## config.mk

```make
export PLATFORM = asap7
export DESIGN_NAME = pwm_capture
export DESIGN_NICKNAME = d
export VERILOG_FILES = /design/src/rtl/pwm_pkg.sv /design/src/rtl/pwm_capture_sync_edge.sv /design/src/rtl/pwm_capture.sv
export SDC_FILE = /design/constraint.sdc
export NUM_CORES = 1
export LEC_CHECK = 0
export BUFFER_PORTS_ARGS = -buffer_cell BUFx4_ASAP7_75t_R
export CORE_AREA = 3 3 11.4 11.6
export CORNER = BC
export CTS_BUF_LIST = BUFx2_ASAP7_75t_R BUFx4_ASAP7_75t_R BUFx8_ASAP7_75t_R
export CTS_CLUSTER_DIAMETER = 5
export DETAILED_ROUTE_END_ITERATION = 8
export DIE_AREA = 0 0 14.4 14.6
export PLACE_DENSITY = 0.89
export SYNTH_ARGS = -nofsm -noshare
export SYNTH_HDL_FRONTEND = slang
export SYNTH_SLANG_ARGS = --single-unit
```

## constraint.sdc

```tcl
# times in ps, capacitances in fF
create_clock -name clk -period 320 [get_ports clk]
set_clock_uncertainty 20 [all_clocks]
set_input_delay 32 -clock clk [delete_from_list [all_inputs] [get_ports clk]]
set_output_delay 32 -clock clk [all_outputs]
set_load 2 [all_outputs]
```

## src/rtl/pwm_pkg.sv

```systemverilog
// Shared types and default timing constants for the PWM capture block.
package pwm_pkg;

  typedef enum logic [1:0] {
    SYNC_LOW  = 2'd0,
    WAIT_RISE = 2'd1,
    HIGH      = 2'd2,
    LOW       = 2'd3
  } state_t;

  localparam int PWM_INTERVAL_DEF = 1200;
  localparam int TIMEOUT_DEF      = 2400;

endpackage

```

## src/rtl/pwm_capture_sync_edge.sv

```systemverilog
// Two-flop synchronizer with registered rise/fall detection of the synchronized input.
module sync_edge (
  input  logic clk,
  input  logic rst_n,
  input  logic d_i,
  output logic sin_o,
  output logic sin_vld_o,
  output logic rise_o,
  output logic fall_o
);

  logic meta_q, sync_q, prev_q;
  logic vld_meta_q, vld_sync_q;

  // The valid shift chain tracks the data chain, so sin is only trusted
  // once it reflects the real pin rather than the reset value.
  always_ff @(posedge clk or negedge rst_n) begin
    if (!rst_n) begin
      meta_q     <= 1'b0;
      sync_q     <= 1'b0;
      prev_q     <= 1'b0;
      vld_meta_q <= 1'b0;
      vld_sync_q <= 1'b0;
    end else begin
      meta_q     <= d_i;
      sync_q     <= meta_q;
      prev_q     <= sync_q;
      vld_meta_q <= 1'b1;
      vld_sync_q <= vld_meta_q;
    end
  end

  assign sin_o     = sync_q;
  assign sin_vld_o = vld_sync_q;
  assign rise_o    = sync_q & ~prev_q;
  assign fall_o    = ~sync_q & prev_q;

endmodule

```

## src/rtl/pwm_capture.sv

```systemverilog
// Measures high time and period of an asynchronous PWM input, with
// stuck-high / stuck-low reporting when no rising edge arrives in time.
module pwm_capture
  import pwm_pkg::*;
#(
  parameter  int PWM_INTERVAL = PWM_INTERVAL_DEF,
  parameter  int TIMEOUT      = TIMEOUT_DEF,
  localparam int DW           = $clog2(PWM_INTERVAL + 1),
  localparam int PW           = $clog2(TIMEOUT + 1)
) (
  input  logic          clk,
  input  logic          rst_n,
  input  logic          pwm_in,
  output logic [DW-1:0] duty_value,
  output logic [PW-1:0] period_value,
  output logic          meas_valid,
  output logic          stuck_high,
  output logic          stuck_low
);

  localparam logic [PW-1:0] TO_C   = PW'(TIMEOUT);
  localparam logic [PW-1:0] PI_P   = PW'(PWM_INTERVAL);
  localparam logic [DW-1:0] PI_D   = DW'(PWM_INTERVAL);
  localparam logic [PW-1:0] ONE_P  = PW'(1);

  logic sin, sin_vld, rise, fall;

  sync_edge u_sync_edge (
    .clk      (clk),
    .rst_n    (rst_n),
    .d_i      (pwm_in),
    .sin_o    (sin),
    .sin_vld_o(sin_vld),
    .rise_o   (rise),
    .fall_o   (fall)
  );

  state_t        state_q;
  logic [PW-1:0] hi_cnt_q, per_cnt_q;
  logic [DW-1:0] duty_q, duty_d;
  logic [PW-1:0] period_q;
  logic          valid_q, stuck_hi_q, stuck_lo_q;

  always_comb begin
    duty_d = (hi_cnt_q > PI_P) ? PI_D : hi_cnt_q[DW-1:0];
  end

  always_ff @(posedge clk or negedge rst_n) begin
    if (!rst_n) begin
      state_q    <= SYNC_LOW;
      hi_cnt_q   <= '0;
      per_cnt_q  <= '0;
      duty_q     <= '0;
      period_q   <= '0;
      valid_q    <= 1'b0;
      stuck_hi_q <= 1'b0;
      stuck_lo_q <= 1'b0;
    end else begin
      valid_q <= 1'b0;
      case (state_q)
        SYNC_LOW: begin
          if (sin_vld && !sin) state_q <= WAIT_RISE;
        end
        WAIT_RISE: begin
          if (rise) begin
            state_q   <= HIGH;
            hi_cnt_q  <= ONE_P;
            per_cnt_q <= ONE_P;
          end
        end
        HIGH: begin
          if (per_cnt_q == TO_C) begin
            state_q    <= SYNC_LOW;
            duty_q     <= PI_D;
            period_q   <= TO_C;
            stuck_hi_q <= 1'b1;
            stuck_lo_q <= 1'b0;
            valid_q    <= 1'b1;
          end else begin
            per_cnt_q <= per_cnt_q + ONE_P;
            if (fall) state_q <= LOW;
            else if (sin && hi_cnt_q != TO_C) hi_cnt_q <= hi_cnt_q + ONE_P;
          end
        end
        LOW: begin
          // A rising edge on the timeout cycle still closes a normal period.
          if (rise) begin
            state_q    <= HIGH;
            duty_q     <= duty_d;
            period_q   <= per_cnt_q;
            stuck_hi_q <= 1'b0;
            stuck_lo_q <= 1'b0;
            valid_q    <= 1'b1;
            hi_cnt_q   <= ONE_P;
            per_cnt_q  <= ONE_P;
          end else if (per_cnt_q == TO_C) begin
            state_q    <= SYNC_LOW;
            duty_q     <= '0;
            period_q   <= TO_C;
            stuck_hi_q <= 1'b0;
            stuck_lo_q <= 1'b1;
            valid_q    <= 1'b1;
          end else begin
            per_cnt_q <= per_cnt_q + ONE_P;
          end
        end
        default: state_q <= SYNC_LOW;
      endcase
    end
  end

  assign duty_value   = duty_q;
  assign period_value = period_q;
  assign meas_valid   = valid_q;
  assign stuck_high   = stuck_hi_q;
  assign stuck_low    = stuck_lo_q;

endmodule

```

### Yosys cells after proc, flatten, opt, wreduce, memory -nomap -nowiden

Cells that the tools add are included.

| word-level totals | value |
|---|---|
| register bits after elaboration | 57 |
| input bits | 3 |

| operators by class | value |
|---|---|
| multiplexer cells | 32 |
| reduce and logical (&&, ||, !) cells | 12 |
| equality and inequality tests | 14 |
| bitwise operators | 4 |
| $lt $le $gt $ge | 1 |
| $add $sub $neg | 2 |

Operator list:

| cell | number |
|---|---|
| 2-to-1 mux 12 bit | 8 |
| case mux 12 bit (2 select lines) | 2 |
| 2-to-1 mux 11 bit | 4 |
| case mux 12 bit (3 select lines) | 1 |
| adder 12 x 1 -> 12 bit, second input constant | 2 |
| case mux 11 bit (2 select lines) | 1 |
| == test 12 bit, second input constant | 1 |
| greater-than comparator 12 x 11 -> 1 bit, second input constant | 1 |
| 2-to-1 mux 2 bit | 6 |
| inequality test 12 bit, second input constant | 1 |
| inequality test 2 bit, second input constant | 6 |
| case mux 2 bit (4 select lines) | 1 |
| 2-to-1 mux 1 bit | 6 |
| inequality test 3 bit, second input constant | 2 |
| case mux 1 bit (2 select lines) | 3 |
| AND reduction 5 bit | 1 |
| == test 2 bit, second input constant | 2 |
| AND reduction 4 bit | 1 |
| nonzero test 2 bit | 2 |
| AND reduction 3 bit | 1 |
| nonzero test 3 bit | 1 |
| AND 1 bit | 2 |
| == test 2 x 1 -> 1 bit, second input constant | 1 |
| logical AND 1 bit | 2 |
| other kinds (6) | 7 |

### Logic depth before layout (Yosys ltp)

Gate-level depths: netlist of the first run.

| logic depth | value |
|---|---|
| word-level depth | 6 |
| mapped depth | 9 |

### Cells and area by module

A second synthesis of the first run with hierarchy kept.

| unflattened totals | value |
|---|---|
| cell total of the unflattened synthesis | 253 |
| area, all modules | 39.541 um^2 |

Modules (own cells, without submodules):

| module | times used | area an instance (um^2) | seq. area each (um^2) | cells each |
|---|---|---|---|---|
| pwm_capture | 1 | 37.150 | 19.712 | 241 |
| sync_edge | 1 | 2.391 | 1.895 | 12 |

### Least setup slack after synthesis of the first run

Ideal clock, no wire load.

| timing | value |
|---|---|
| path type | register to register |
| start point | register hi_cnt_q[3] |
| end point | register hi_cnt_q[4] |
| slack | 85.4 ps |
| cell stages (with the launch flop) | 10 |
| buffers on the path | 3 |
| period minus slack after synthesis | 234.6 ps |
| arrival time | 208.6 ps |
| cell sequence | DFFASRHQNx1 -> BUFx6f -> AND4x1 -> AND4x1 -> AND4x1 -> OR3x1 -> BUFx6f -> BUFx12f -> OAI21x1 -> OA211x2 |

| between the ends | value |
|---|---|
| cells in the longest elaborated chain, start to end | 5 |
| elaborated cells on any way between the ends | 9 |

RTL lines:

| what | RTL line | text |
|---|---|---|
| from (decl) | pwm_capture.sv:39 | `logic [PW-1:0] hi_cnt_q, per_cnt_q;` |
| from (signal assigned) | pwm_capture.sv:82 | `else if (sin && hi_cnt_q != TO_C) hi_cnt_q <= hi_cnt_q + ONE_P;` |
| adder 12 x 1 -> 12 bit | pwm_capture.sv:82 |  |
| 2-to-1 mux 12 bit | pwm_capture.sv:82 |  |
| 2-to-1 mux 12 bit | pwm_capture.sv:81 | `if (fall) state_q <= LOW;` |
| 2-to-1 mux 12 bit | pwm_capture.sv:72 | `if (per_cnt_q == TO_C) begin` |
| case mux 12 bit (2 select lines) | pwm_capture.sv:60 | `case (state_q)` |

Several ways; a longest one is shown, not always the timed one. The select of a mux whose other input is x is not followed.
A chain may end at the register's enable or synchronous reset.

### Final worst setup path of the first run

| timing | value |
|---|---|
| start point | register per_cnt_q[8] |
| end point | register hi_cnt_q[0] |

| between the ends | value |
|---|---|
| cells in the longest elaborated chain, start to end | 3 |

RTL lines:

| what | RTL line | text |
|---|---|---|
| from (decl) | pwm_capture.sv:39 |  |
| from (signal assigned) | pwm_capture.sv:80 | `per_cnt_q <= per_cnt_q + ONE_P;` |
| from (signal assigned) | pwm_capture.sv:104 | `per_cnt_q <= per_cnt_q + ONE_P;` |
| == test 12 bit | pwm_capture.sv:72 |  |
| inequality test 2 bit (no line) | -- |  |
| AND reduction 5 bit (no line) | -- |  |

No other way between the ends.

==> results.md, run 1 <==
- Worst vdd ir: 3.995 mV
- Critical Path End Type: flip-flop
- Worst R2R Path Depth: 7
- CP max-delay cell: DFFASRHQNx1
- Hold Crit Class: input pin to asynchronous set/reset pin
- Final cell count without fillers: 419
- FF+latch area: 21.61 µm²
- Dpl cells: 397
- Clock Root Buffer: BUFx2
- WL final: 767 µm
- I/O pins: 29
- Crit-path max cell delay: 59 ps
- Min Tclk post-route: 270.4 ps
- Unique masters post-synth: 35
- Clock Sink Count: 57
- Die extent in y: 14.60 µm
- Synth Flop Type: DFFASRHQNx1
- Starting Density: 59.96%
- Layout Nets: 358
- Largest net degree at the start of global routing: 41
- Final Hold Fails: 0
- R2R setup slack: 50 ps
- R2R Path End: hi_cnt_q[0]
- CP Cell Sequence: INVx1, AND4x1, AND4x2, OR3x1, BUFx3, OR3x4, OA21x2
- Period Utilization, post-route: 84.49%
- Cell row count: 30
- GRT Residual Overflow: 0
- Area contributors post-synth: DFFASRHQNx1 53%, INVx1 4.8%, OAI22x1 4.7%, OAI21x1 3.4%, AND3x1 3.2%
- Htree depth: 3
- HPWL Detailed: 548.2 µm
- Post-CTS Setup Repair Bufs: 0
- Top cell type by total area after synthesis: DFFASRHQNx1
- Synth-to-Final Area Change: 20.05%
- First-pass GRT wire length: 1.257 mm
- GP Congestion: 0.5358
- Commonest non-fill, non-tap cells in the layout: 58 x TIEHIx1, 57 x DFFASRHQNx1, 45 x INVx1, 28 x BUFx4, 16 x BUFx2
- Fillers: 334
- Leak Pwr: 21.78 nW
- Vias in the first global route: 2521
- WL per Instance: 1.831 µm
- Required @ worst endpoint: 333 ps
- WP data arrival: 283 ps
- Setup TNS: 0 ps
- Syn Area/Cell: 0.1557 µm²
- Die Span X: 14.40 µm
- WP buf/inv: 2
- Detail Route Antenna Nets: 0
- Share of the synthesized area in the top cell type: 53.16%
- Max-Cap Viols: 0
- Asr flop ratio synth: 100.0%
- Area of the multi-input gates: 15.64 µm²
- Synth warnings: 1
- Slew headroom: 58.87%
- TritonRoute pass-1 iters: 2
- CORE AREA: 67.80 µm²
- Syn Std Cell Area: 40.65 µm²
- Port Buf Inserts: 28
- RSZ-0062 raised after global routing: false
- Largest delay contributor family on the critical path: simple AND/OR/NAND/NOR gates
- Worst r2r src: per_cnt_q[8]
- DR vias/cell: 6.606
- Setup violators final: 0
- Max Slew Vio Count: 0
- Worst Tran Pin Value: 131.6 ps
- WS Path Type: flip-flop to flip-flop
- Remaining routing DRC violations: 0
- N_diodes: 0
- Max Root-Sink Buffers: 2
- Status: completed
- Worst-path clk slew: 21 ps
- Pwr dens: 17530 nW/µm²
- CTS resizes: 0
- GRT Overall Usage: 4.563%
- Commonest non-fill, non-tap cell in the layout: TIEHIx1
- Synth Register Bits: 57
- Crit path max fanout: 11
- DRT iter0 DRCs: 112
- Die ar.: 210.2 µm²
- Crit path launch type: flip-flop
- Gate count of the mapped netlist: 261
- Clock buffers created by TritonCTS: 9
- Clock network latency to the later pin of the worst-skew pair: 45 ps
- Fmax: 3699 MHz
- Routed vias: 2768
- CTS tree: done
- Register area share after synthesis: 53.16%
- Share of cells above drive strength 1: 25.35%
==> layer usage <==
metal	up-vias	routed length, µm	global-route usage, %
M1	1026	-	-
M5	0	19	1.640
M6	0	0	0
M7	-	0	0
M2	1528	288	10.50
M3	192	362	8.350
M4	22	95	1.778
==> cell usage after synthesis (7+ instances only) <==
master and instances:
DFFASRHQNx1 57, INVx1 45, AND3x1 15, OAI22x1 13, OAI21x1 12, AO21x1 10, OR4x1 10, BUFx2 9
NOR2x1 9, OR3x1 9, AND2x2 8, AND4x1 7, NAND2x1 7, OA211x2 7, OA21x2 7
==> stage by stage <==
stage / hold WS (ps) / power [mW] / cell area, µm² / setup WS (ps) / utilization (%)
final: 4.572 / 0.8553 / 48.80 / 49.63 / 71.98
after global routing: 2.414 / 0.8884 / 48.80 / 45.41 / 71.98
after CTS: 3.939 / 0.8592 / 48.80 / 50.71 / 71.98
after detailed placement: 11.52 / 0.6719 / 46.80 / 53.70 / 69.03
after global placement: 10.93 / 0.6641 / 46.80 / 57.40 / 69.03
after floorplan: -4.904 / 0.5796 / 43.14 / 85.44 / -
==> worst register-to-register path, stage delays in order (launching register included) <==
cell and delay [ps]:
DFFASRHQNx1 59, INVx1 18, AND4x1 32, AND4x2 31, OR3x1 33, BUFx3 30
OR3x4 21, OA21x2 15
==> where the power goes <==
group          leakage, nW  internal [mW]  switching (mW)
clock                 1.08         0.0954          0.0956
combinational         14.5          0.149           0.138
sequential            6.19          0.302          0.0755
==> layout make-up <==
cell class	instances	share of cell area, %
repair buffers	40	7.798
clock buffers	13	2.779
multi-input cells	144	32.06
tie cells	58	5.199
flip-flops and latches	57	44.28
clock inverters	2	0.2689
inverters	45	4.033
well taps	60	3.585
==> cells by family (layout without fill, tap and decap cells) <==
| family | Yosys count | count (layout) | synth area share [%] |
|---|---|---|---|
| and+or+nand+nor | 77 | 77 | 18.04 |
| AOI/OAI and AO/OA | 64 | 64 | 19.26 |
| buffers and inverters | 59 | 100 | 8.250 |
| DFF | 57 | 57 | 53.16 |
| xor gates and xnor gates | 3 | 3 | 1.184 |
| other | 1 | 58 | 0.1076 |
==> how the worst max path moves through the flow <==
stage	slack [ps]	startpoint	cells past startpoint	endpoint
after CTS	51	per_cnt_q[8]	7	hi_cnt_q[0]
after detailed placement	54	per_cnt_q[8]	7	hi_cnt_q[0]
after global routing	45	per_cnt_q[8]	7	hi_cnt_q[0]
after global placement	57	per_cnt_q[8]	7	hi_cnt_q[0]
final	50	per_cnt_q[8]	7	hi_cnt_q[0]
after floorplan	85	hi_cnt_q[3]	9	hi_cnt_q[4]
==> sequential cells by signal (all words and copies together), names as in the netlist, 2 cells and up <==
register	count
state_q	2
period_value	12
per_cnt_q	12
hi_cnt_q	12
duty_value	11
==> timing repair <==
action | in CTS | in global routing
setup endpoints to repair | 0 | 0
hold endpoints to repair | 58 | 0
hold buffers | 7 | 0
No activity file was read; power rests on OpenSTA's default activity.
==> run 2: changes to the inputs <==
--- a/config.mk
+++ b/config.mk
@@ -5,14 +5,15 @@
 export SDC_FILE = /design/constraint.sdc
 export NUM_CORES = 1
 export LEC_CHECK = 0
+export ABC_AREA = 1
 export BUFFER_PORTS_ARGS = -buffer_cell BUFx4_ASAP7_75t_R
-export CORE_AREA = 3 3 11.4 11.6
+export CORE_AREA = 3 3 12.7 12.9
 export CORNER = BC
 export CTS_BUF_LIST = BUFx2_ASAP7_75t_R BUFx4_ASAP7_75t_R BUFx8_ASAP7_75t_R
 export CTS_CLUSTER_DIAMETER = 5
 export DETAILED_ROUTE_END_ITERATION = 8
-export DIE_AREA = 0 0 14.4 14.6
-export PLACE_DENSITY = 0.89
+export DIE_AREA = 0 0 15.7 15.9
+export PLACE_DENSITY = 0.87
 export SYNTH_ARGS = -nofsm -noshare
 export SYNTH_HDL_FRONTEND = slang
 export SYNTH_SLANG_ARGS = --single-unit
==> constraint.sdc (replaced) <==
# times in ps, capacitances in fF
create_clock -name clk -period 240 [get_ports clk]
set_clock_uncertainty 20 [all_clocks]
set_input_delay 24 -clock clk [delete_from_list [all_inputs] [get_ports clk]]
set_output_delay 24 -clock clk [all_outputs]
set_load 2 [all_outputs]
==> run 2 against run 1 <==
Compared with the run above: maximum frequency increased by 16%; worst setup slack got worse by 42 ps; first-iteration DRC count decreased by 68%; sequential share of layout area decreased by 8.2 points; largest power group is now combinational logic; clock-buffer cell count decreased by 1; sequential power increased by 24%; global-route usage increased by 0.12 points; critical endpoint is now duty_value[4]; total power increased by 65%; die area increased by 19%; largest cell class is now multi-input combinational cells.
==> results.md, run 2 <==
- Status: completed
- Share of the synthesized area in the top cell type: 42.72% (-10 points)
- Slew headroom: 42.77% (-16 points)
- Area of the multi-input gates: 24.38 µm² (+56%)
- Clock buffers created by TritonCTS: 9 (unchanged)
- Critical Path End Type: flip-flop
- Setup TNS: 0 ps (unchanged)
- Starting Density: 55.37% (-4.6 points)
- Clock Sink Count: 57 (unchanged)
- DR vias/cell: 6.201 (-6.1%)
- Remaining routing DRC violations: 0 (unchanged)
- Detail Route Antenna Nets: 0 (unchanged)
- WHS Path Cells: 1
- Crit path launch type: flip-flop
- Die ar.: 249.6 µm² (+19%)
- M3 Routed Length: 486 µm (+34%)
- GRT Overall Usage: 4.679% (+0.12 points)
- Leak Pwr: 29.87 nW (+37%)
- Port Buf Inserts: 28 (unchanged)
- Synth Register Bits: 57 (unchanged)
- Setup violators final: 0 (unchanged)
- Routed M4 length: 83 µm (-13%)
- Fillers: 445 (+33%)
- Period Utilization, post-route: 96.96% (+12 points)
- RSZ-0062 raised after global routing: false
- Area contributors post-synth: DFFASRHQNx1 43%, OAI21x1 10%, NAND2x1 9.0%, INVx1 5.4%, NOR2x1 4.2%
- Die Span X: 15.70 µm (+9.0%)
- Routed vias: 3367 (+22%)
- Unique masters post-synth: 34 (-2.9%)
- TritonRoute pass-1 iters: 3 (+1)
- Gate count of the mapped netlist: 361 (+38%)
- Commonest non-fill, non-tap cell in the layout: INVx1
- Max Slew Vio Count: 0 (unchanged)
- PnR worst setup slack: 7.294 ps (-42.34 ps)
- GRT Residual Overflow: 0 (unchanged)
- Htree depth: 3 (unchanged)
- Vias in the first global route: 3118 (+24%)
- Fmax: 4297 MHz (+16%)
- N_diodes: 0 (unchanged)
- HPWL Detailed: 722.3 µm (+32%)
- WP data arrival: 244 ps (-39 ps)
- Share of cells above drive strength 1: 22.62% (-2.7 points)
- Synth-to-Final Area Change: 18.45%
- CTS resizes: 0 (unchanged)
- CORE AREA: 91.34 µm² (+35%)
- WL final: 917 µm (+20%)
- Final Hold Fails: 0 (unchanged)
- Commonest non-fill, non-tap cells in the layout: 63 x INVx1, 58 x TIEHIx1, 57 x DFFASRHQNx1, 52 x NAND2x1, 45 x OAI21x1
- Min Tclk post-route: 232.7 ps (-37.66 ps)
- Worst-path clk slew: 23 ps (+3 ps)
- Most frequent cells after synthesis: 63 x INVx1, 57 x DFFASRHQNx1, 52 x NAND2x1
- Syn Std Cell Area: 50.58 µm² (+24%)
- Cell row count: 35 (+17%)
- Most frequent cell after synthesis: INVx1
- Pwr dens: 23610 nW/µm² (+35%)
- Required @ worst endpoint: 251 ps (-81 ps)
- Dpl ws: 13.87 ps (-39.83 ps)
- Worst R2R Path Depth: 9 (+2)
- First-pass GRT wire length: 1.537 mm (+22%)
- Worst Tran Pin Value: 183.1 ps (+51.50 ps)
- Layout Nets: 472 (+32%)
- Max Root-Sink Buffers: 2 (unchanged)
- Register area share after synthesis: 42.72% (-10 points)
- FF+latch area: 21.61 µm² (unchanged)
- Synth warnings: 1 (unchanged)
- CTS tree: done
- Syn Area/Cell: 0.1401 µm² (-10%)
- Synth Flop Type: DFFASRHQNx1
- WS Path Type: flip-flop to flip-flop
- Top cell type by total area after synthesis: DFFASRHQNx1
- Crit path max fanout: 15 (+4)
- Largest net degree at the start of global routing: 58 (+41%)
- DRT iter0 DRCs: 36 (-68%)
- Clock Root Buffer: BUFx2
- I/O pins: 29 (unchanged)
- M2 Wirelength: 334 µm (+16%)
- GP Congestion: 0.5769 (+7.7%)
- Hold Crit Class: flip-flop to flip-flop
- Max-Cap Viols: 0 (unchanged)
- Worst vdd ir: 9.751 mV (+140%)
- Asr flop ratio synth: 100.0% (unchanged)
- Clock network latency to the later pin of the worst-skew pair: 45 ps (about the same)
- Die extent in y: 15.90 µm (+8.9%)
- WL per Instance: 1.689 µm (-7.7%)
-- run 2: cell types whose count changed after synthesis, sizes merged, moves of 5 or more --
cell   delta
OA211     -6
AND4      -6
NAND2    +56
OAI21    +33
INV      +25
OR4       -6
NAND3     +7
OR2       -5
AO32      -5
OR3      -11
NOR2     +21
AOI21     +8
-- run 2: logic make-up after synthesis --
group | synth area share (%)
other | 0.08648
DFF | 42.72
and+or+nand+nor | 26.03
buffers and inverters | 8.994
xor gates and xnor gates | 1.268
AOI/OAI and AO/OA | 20.90
-- run 2: final cells by class --
type / count / share of cell area [%]
multi-input combinational: 223 / 40.69
tap: 70 / 3.407
inverter: 70 / 5.451
clock inverter: 3 / 0.3164
sequential: 57 / 36.07
timing repair buffer: 50 / 8.031
clock buffer: 12 / 1.801
tie: 58 / 4.235
-- run 2: worst paths after layout --
| kind | start | end | slack, ps |
|---|---|---|---|
| max | per_cnt_q[8] | duty_value[4] | 7 |
| min | u_sync_edge.vld_meta_q | u_sync_edge.sin_vld_o | 8 |
| max reg2reg | per_cnt_q[8] | duty_value[4] | 7 |
| min reg2reg | u_sync_edge.vld_meta_q | u_sync_edge.sin_vld_o | 8 |
| max in group asynchronous | rst_n | period_value[10] | 139 |
| min in group asynchronous | rst_n | duty_value[1] | 23 |
-- run 2: metal layers --
layer	global-route usage, %	up-vias	share of wire [%]
M3	9.899	182	53
M4	1.461	25	9.1
M1	-	1305	-
M7	0	-	0
M6	0	0	0
M2	10.31	1855	36
M5	0.8240	0	1.4
-- run 2: critical path, stage by stage, from the launching register on --
cell and delay (ps):
DFFASRHQNx1 59, INVx3 14, NAND2x2 11, NOR2x2 13, NAND3x2 22, NAND2x2 13
NAND2x2 15, BUFx6f 22, NAND2x1 12, OAI21x1 7
-- run 2: through the flow --
step           std cells  hold slack, ps  total power [mW]  utilization (%)  instance area, µm²
4_1_cts              542           8.397             1.410            65.43               59.76
3_3_place_gp         521           10.33             1.176            63.56               58.06
2_1_floorplan        418          -12.90             1.040                -               53.07
6_report             543           8.281             1.414            65.59               59.91
5_1_grt              543           7.444             1.471            65.59               59.91
3_5_place_dp         521           10.35             1.186            63.56               58.06
-- run 2: repair_timing --
action                                  CTS  global route
hold buffers                              6             0
endpoints found under the setup margin    0             1
hold endpoints to repair                 58             0
setup buffers                             0             1
-- run 2: report_power, final --
group | switching [mW] | internal [mW]
Clock | 0.131 | 0.0968
Combinational | 0.443 | 0.275
Sequential | 0.0879 | 0.381
Total | 0.661 | 0.753
==> run 3: changes to the inputs <==
--- a/config.mk
+++ b/config.mk
@@ -14,6 +14,7 @@
 export DETAILED_ROUTE_END_ITERATION = 8
 export DIE_AREA = 0 0 15.7 15.9
 export PLACE_DENSITY = 0.87
+export SETUP_SLACK_MARGIN = 15.0
 export SYNTH_ARGS = -nofsm -noshare
 export SYNTH_HDL_FRONTEND = slang
 export SYNTH_SLANG_ARGS = --single-unit
==> run 3 against run 2 <==
Compared with the run above: core utilization grew 1.9 points; total power grew 3.9%; hold slack gained 0.36 ps; die area is the same; clock power is essentially flat; final cell count grew 3.1%; critical path type unchanged; critical endpoint unchanged; largest power group unchanged.
==> results.md, run 3 (synthesis results as in run 2) <==
- Cell row count: 35 (unchanged)
- Critical Path End Type: flip-flop
- Total power: 1.470 mW (+3.9%)
- WP buf/inv: 2 (unchanged)
- Commonest non-fill, non-tap cells in the layout: 63 x INVx1, 58 x TIEHIx1, 57 x DFFASRHQNx1, 51 x NAND2x1, 45 x OAI21x1
- Dpl ws: 13.87 ps (unchanged)
- TritonRoute pass-1 iters: 3 (unchanged)
- Port Buf Inserts: 28 (unchanged)
- Clock network latency to the later pin of the worst-skew pair: 44 ps (about the same)
- Clock Sink Count: 57 (unchanged)
- Commonest non-fill, non-tap cell in the layout: INVx1
- GRT Overall Usage: 4.720% (+0.041 points)
- Worst r2r src: per_cnt_q[6]
- Htree depth: 3 (unchanged)
- CP max-delay cell: DFFASRHQNx1
- Post-route cell area: 61.63 µm² (+2.9%)
- M3 Routed Length: 508 µm (+4.5%)
- PnR worst setup slack: 19.38 ps (+12.08 ps)
- Required @ worst endpoint: 251 ps (about the same)
- Worst Tran Pin Value: 190.4 ps (+7.300 ps)
- RSZ-0062 raised after global routing: true
- Routed M4 length: 98 µm (+18%)
- Post-DP Area: 58.06 µm² (unchanged)
- Share of cells above drive strength 1: 25.51% (+2.9 points)
- Period Utilization, post-route: 91.93% (-5.0 points)
- Leak Pwr: 32.05 nW (+7.3%)
- Critical Path Start: per_cnt_q[6]
- Setup violators final: 0 (unchanged)
- DR top layer: M5
- Max-Cap Viols: 0 (unchanged)
- Worst vdd ir: 9.728 mV (-0.24%)
- Max Root-Sink Buffers: 2 (unchanged)
- CORE AREA: 91.34 µm² (unchanged)
- Slew headroom: 40.49% (-2.3 points)
- Routed vias: 3454 (+2.6%)
- Clock Root Buffer: BUFx2
- DR vias/cell: 6.168 (-0.53%)
- Crit path launch type: flip-flop
- Remaining routing DRC violations: 0 (unchanged)
- Dpl cells: 521 (unchanged)
- M2 Wirelength: 329 µm (-1.5%)
- Die ar.: 249.6 µm² (unchanged)
- Crit path max fanout: 15 (unchanged)
- Layout Nets: 489 (+3.6%)
- DRT iter0 DRCs: 36 (unchanged)
- Die Span X: 15.70 µm (unchanged)
- HP Start: u_sync_edge.vld_meta_q
- Fmax: 4533 MHz (+5.5%)
- Synth-to-Final Area Change: 21.85%
- Min Tclk post-route: 220.6 ps (-12.08 ps)
- Pwr dens: 23850 nW/µm² (+1.0%)
- Clock buffers created by TritonCTS: 9 (unchanged)
- Largest delay contributor family on the critical path: simple AND/OR/NAND/NOR gates
- Detail Route Antenna Nets: 0 (unchanged)
- First-pass GRT wire length: 1.548 mm (+0.72%)
- WP data arrival: 232 ps (-12 ps)
- WL final: 948 µm (+3.4%)
- Die extent in y: 15.90 µm (unchanged)
- WS Path Type: flip-flop to flip-flop
- Vias in the first global route: 3144 (+0.83%)
- GP Congestion: 0.5769 (unchanged)
- Hold Worst Slack: 8.646 ps (+0.3646 ps)
- CTS tree: done
- Worst-path clk slew: 21 ps (-2 ps)
- HPWL Detailed: 722.3 µm (unchanged)
- Max Slew Vio Count: 0 (unchanged)
- Final cell count without fillers: 560 (+3.1%)
- I/O pins: 29 (unchanged)
- Status: completed
- CP Cell Sequence: NOR2x2, INVx2, NOR2x2, NAND3x2, NAND2x2, NAND2x2, BUFx12f, NAND2x1, OAI21x1
- Largest net degree at the start of global routing: 58 (unchanged)
- Setup TNS: 0 ps (unchanged)
- Final core occ: 67.47% (+1.9 points)
- Final Hold Fails: 0 (unchanged)
- Starting Density: 55.37% (unchanged)
- Crit-path max cell delay: 56 ps (-4 ps)
- WL per Instance: 1.693 µm (+0.24%)
- N_diodes: 0 (unchanged)
- GRT Residual Overflow: 0 (unchanged)
- Hold Crit Class: flip-flop to flip-flop
-- run 3: worst paths after layout --
kind	to	slack, ps	cells after the start
setup reg to reg	duty_value[4]	19	9
hold / removal	u_sync_edge.sin_vld_o	9	1
max in group asynchronous	hi_cnt_q[11]	136	3
min in group asynchronous	duty_value[1]	22	3
setup / recovery	duty_value[4]	19	9
hold reg to reg	u_sync_edge.sin_vld_o	9	1
-- run 3: area by class of cell --
cell class                 instances  area (µm²)
inverter                          70       3.266
clock inverter                     3      0.1895
tap                               70       2.041
fill                             425       29.71
multi-input combinational        223       24.44
clock buffer                      12       1.079
sequential                        57       21.61
timing repair buffer              67       6.474
tie                               58       2.537
-- run 3: power breakdown --
group	switching, mW	internal, mW
clock	0.130	0.0968
sequential	0.0792	0.381
combinational	0.466	0.317
-- run 3: layer usage --
| metal | track usage, % | up-vias |
|---|---|---|
| M2 | 10.45 | 1876 |
| M6 | 0 | 0 |
| M3 | 9.959 | 217 |
| M4 | 1.461 | 22 |
| M7 | 0 | - |
| M1 | - | 1339 |
| M5 | 0.8240 | 0 |
-- run 3: timing repair --
| action | 4_1_cts | 5_1_grt |
|---|---|---|
| setup endpoints to repair | 18 | 15 |
| hold endpoints to repair | 58 | 0 |
| setup buffers | 5 | 13 |
| hold buffers | 6 | 0 |
| gates resized for setup | 1 | 2 |
| pin swaps | 0 | 1 |
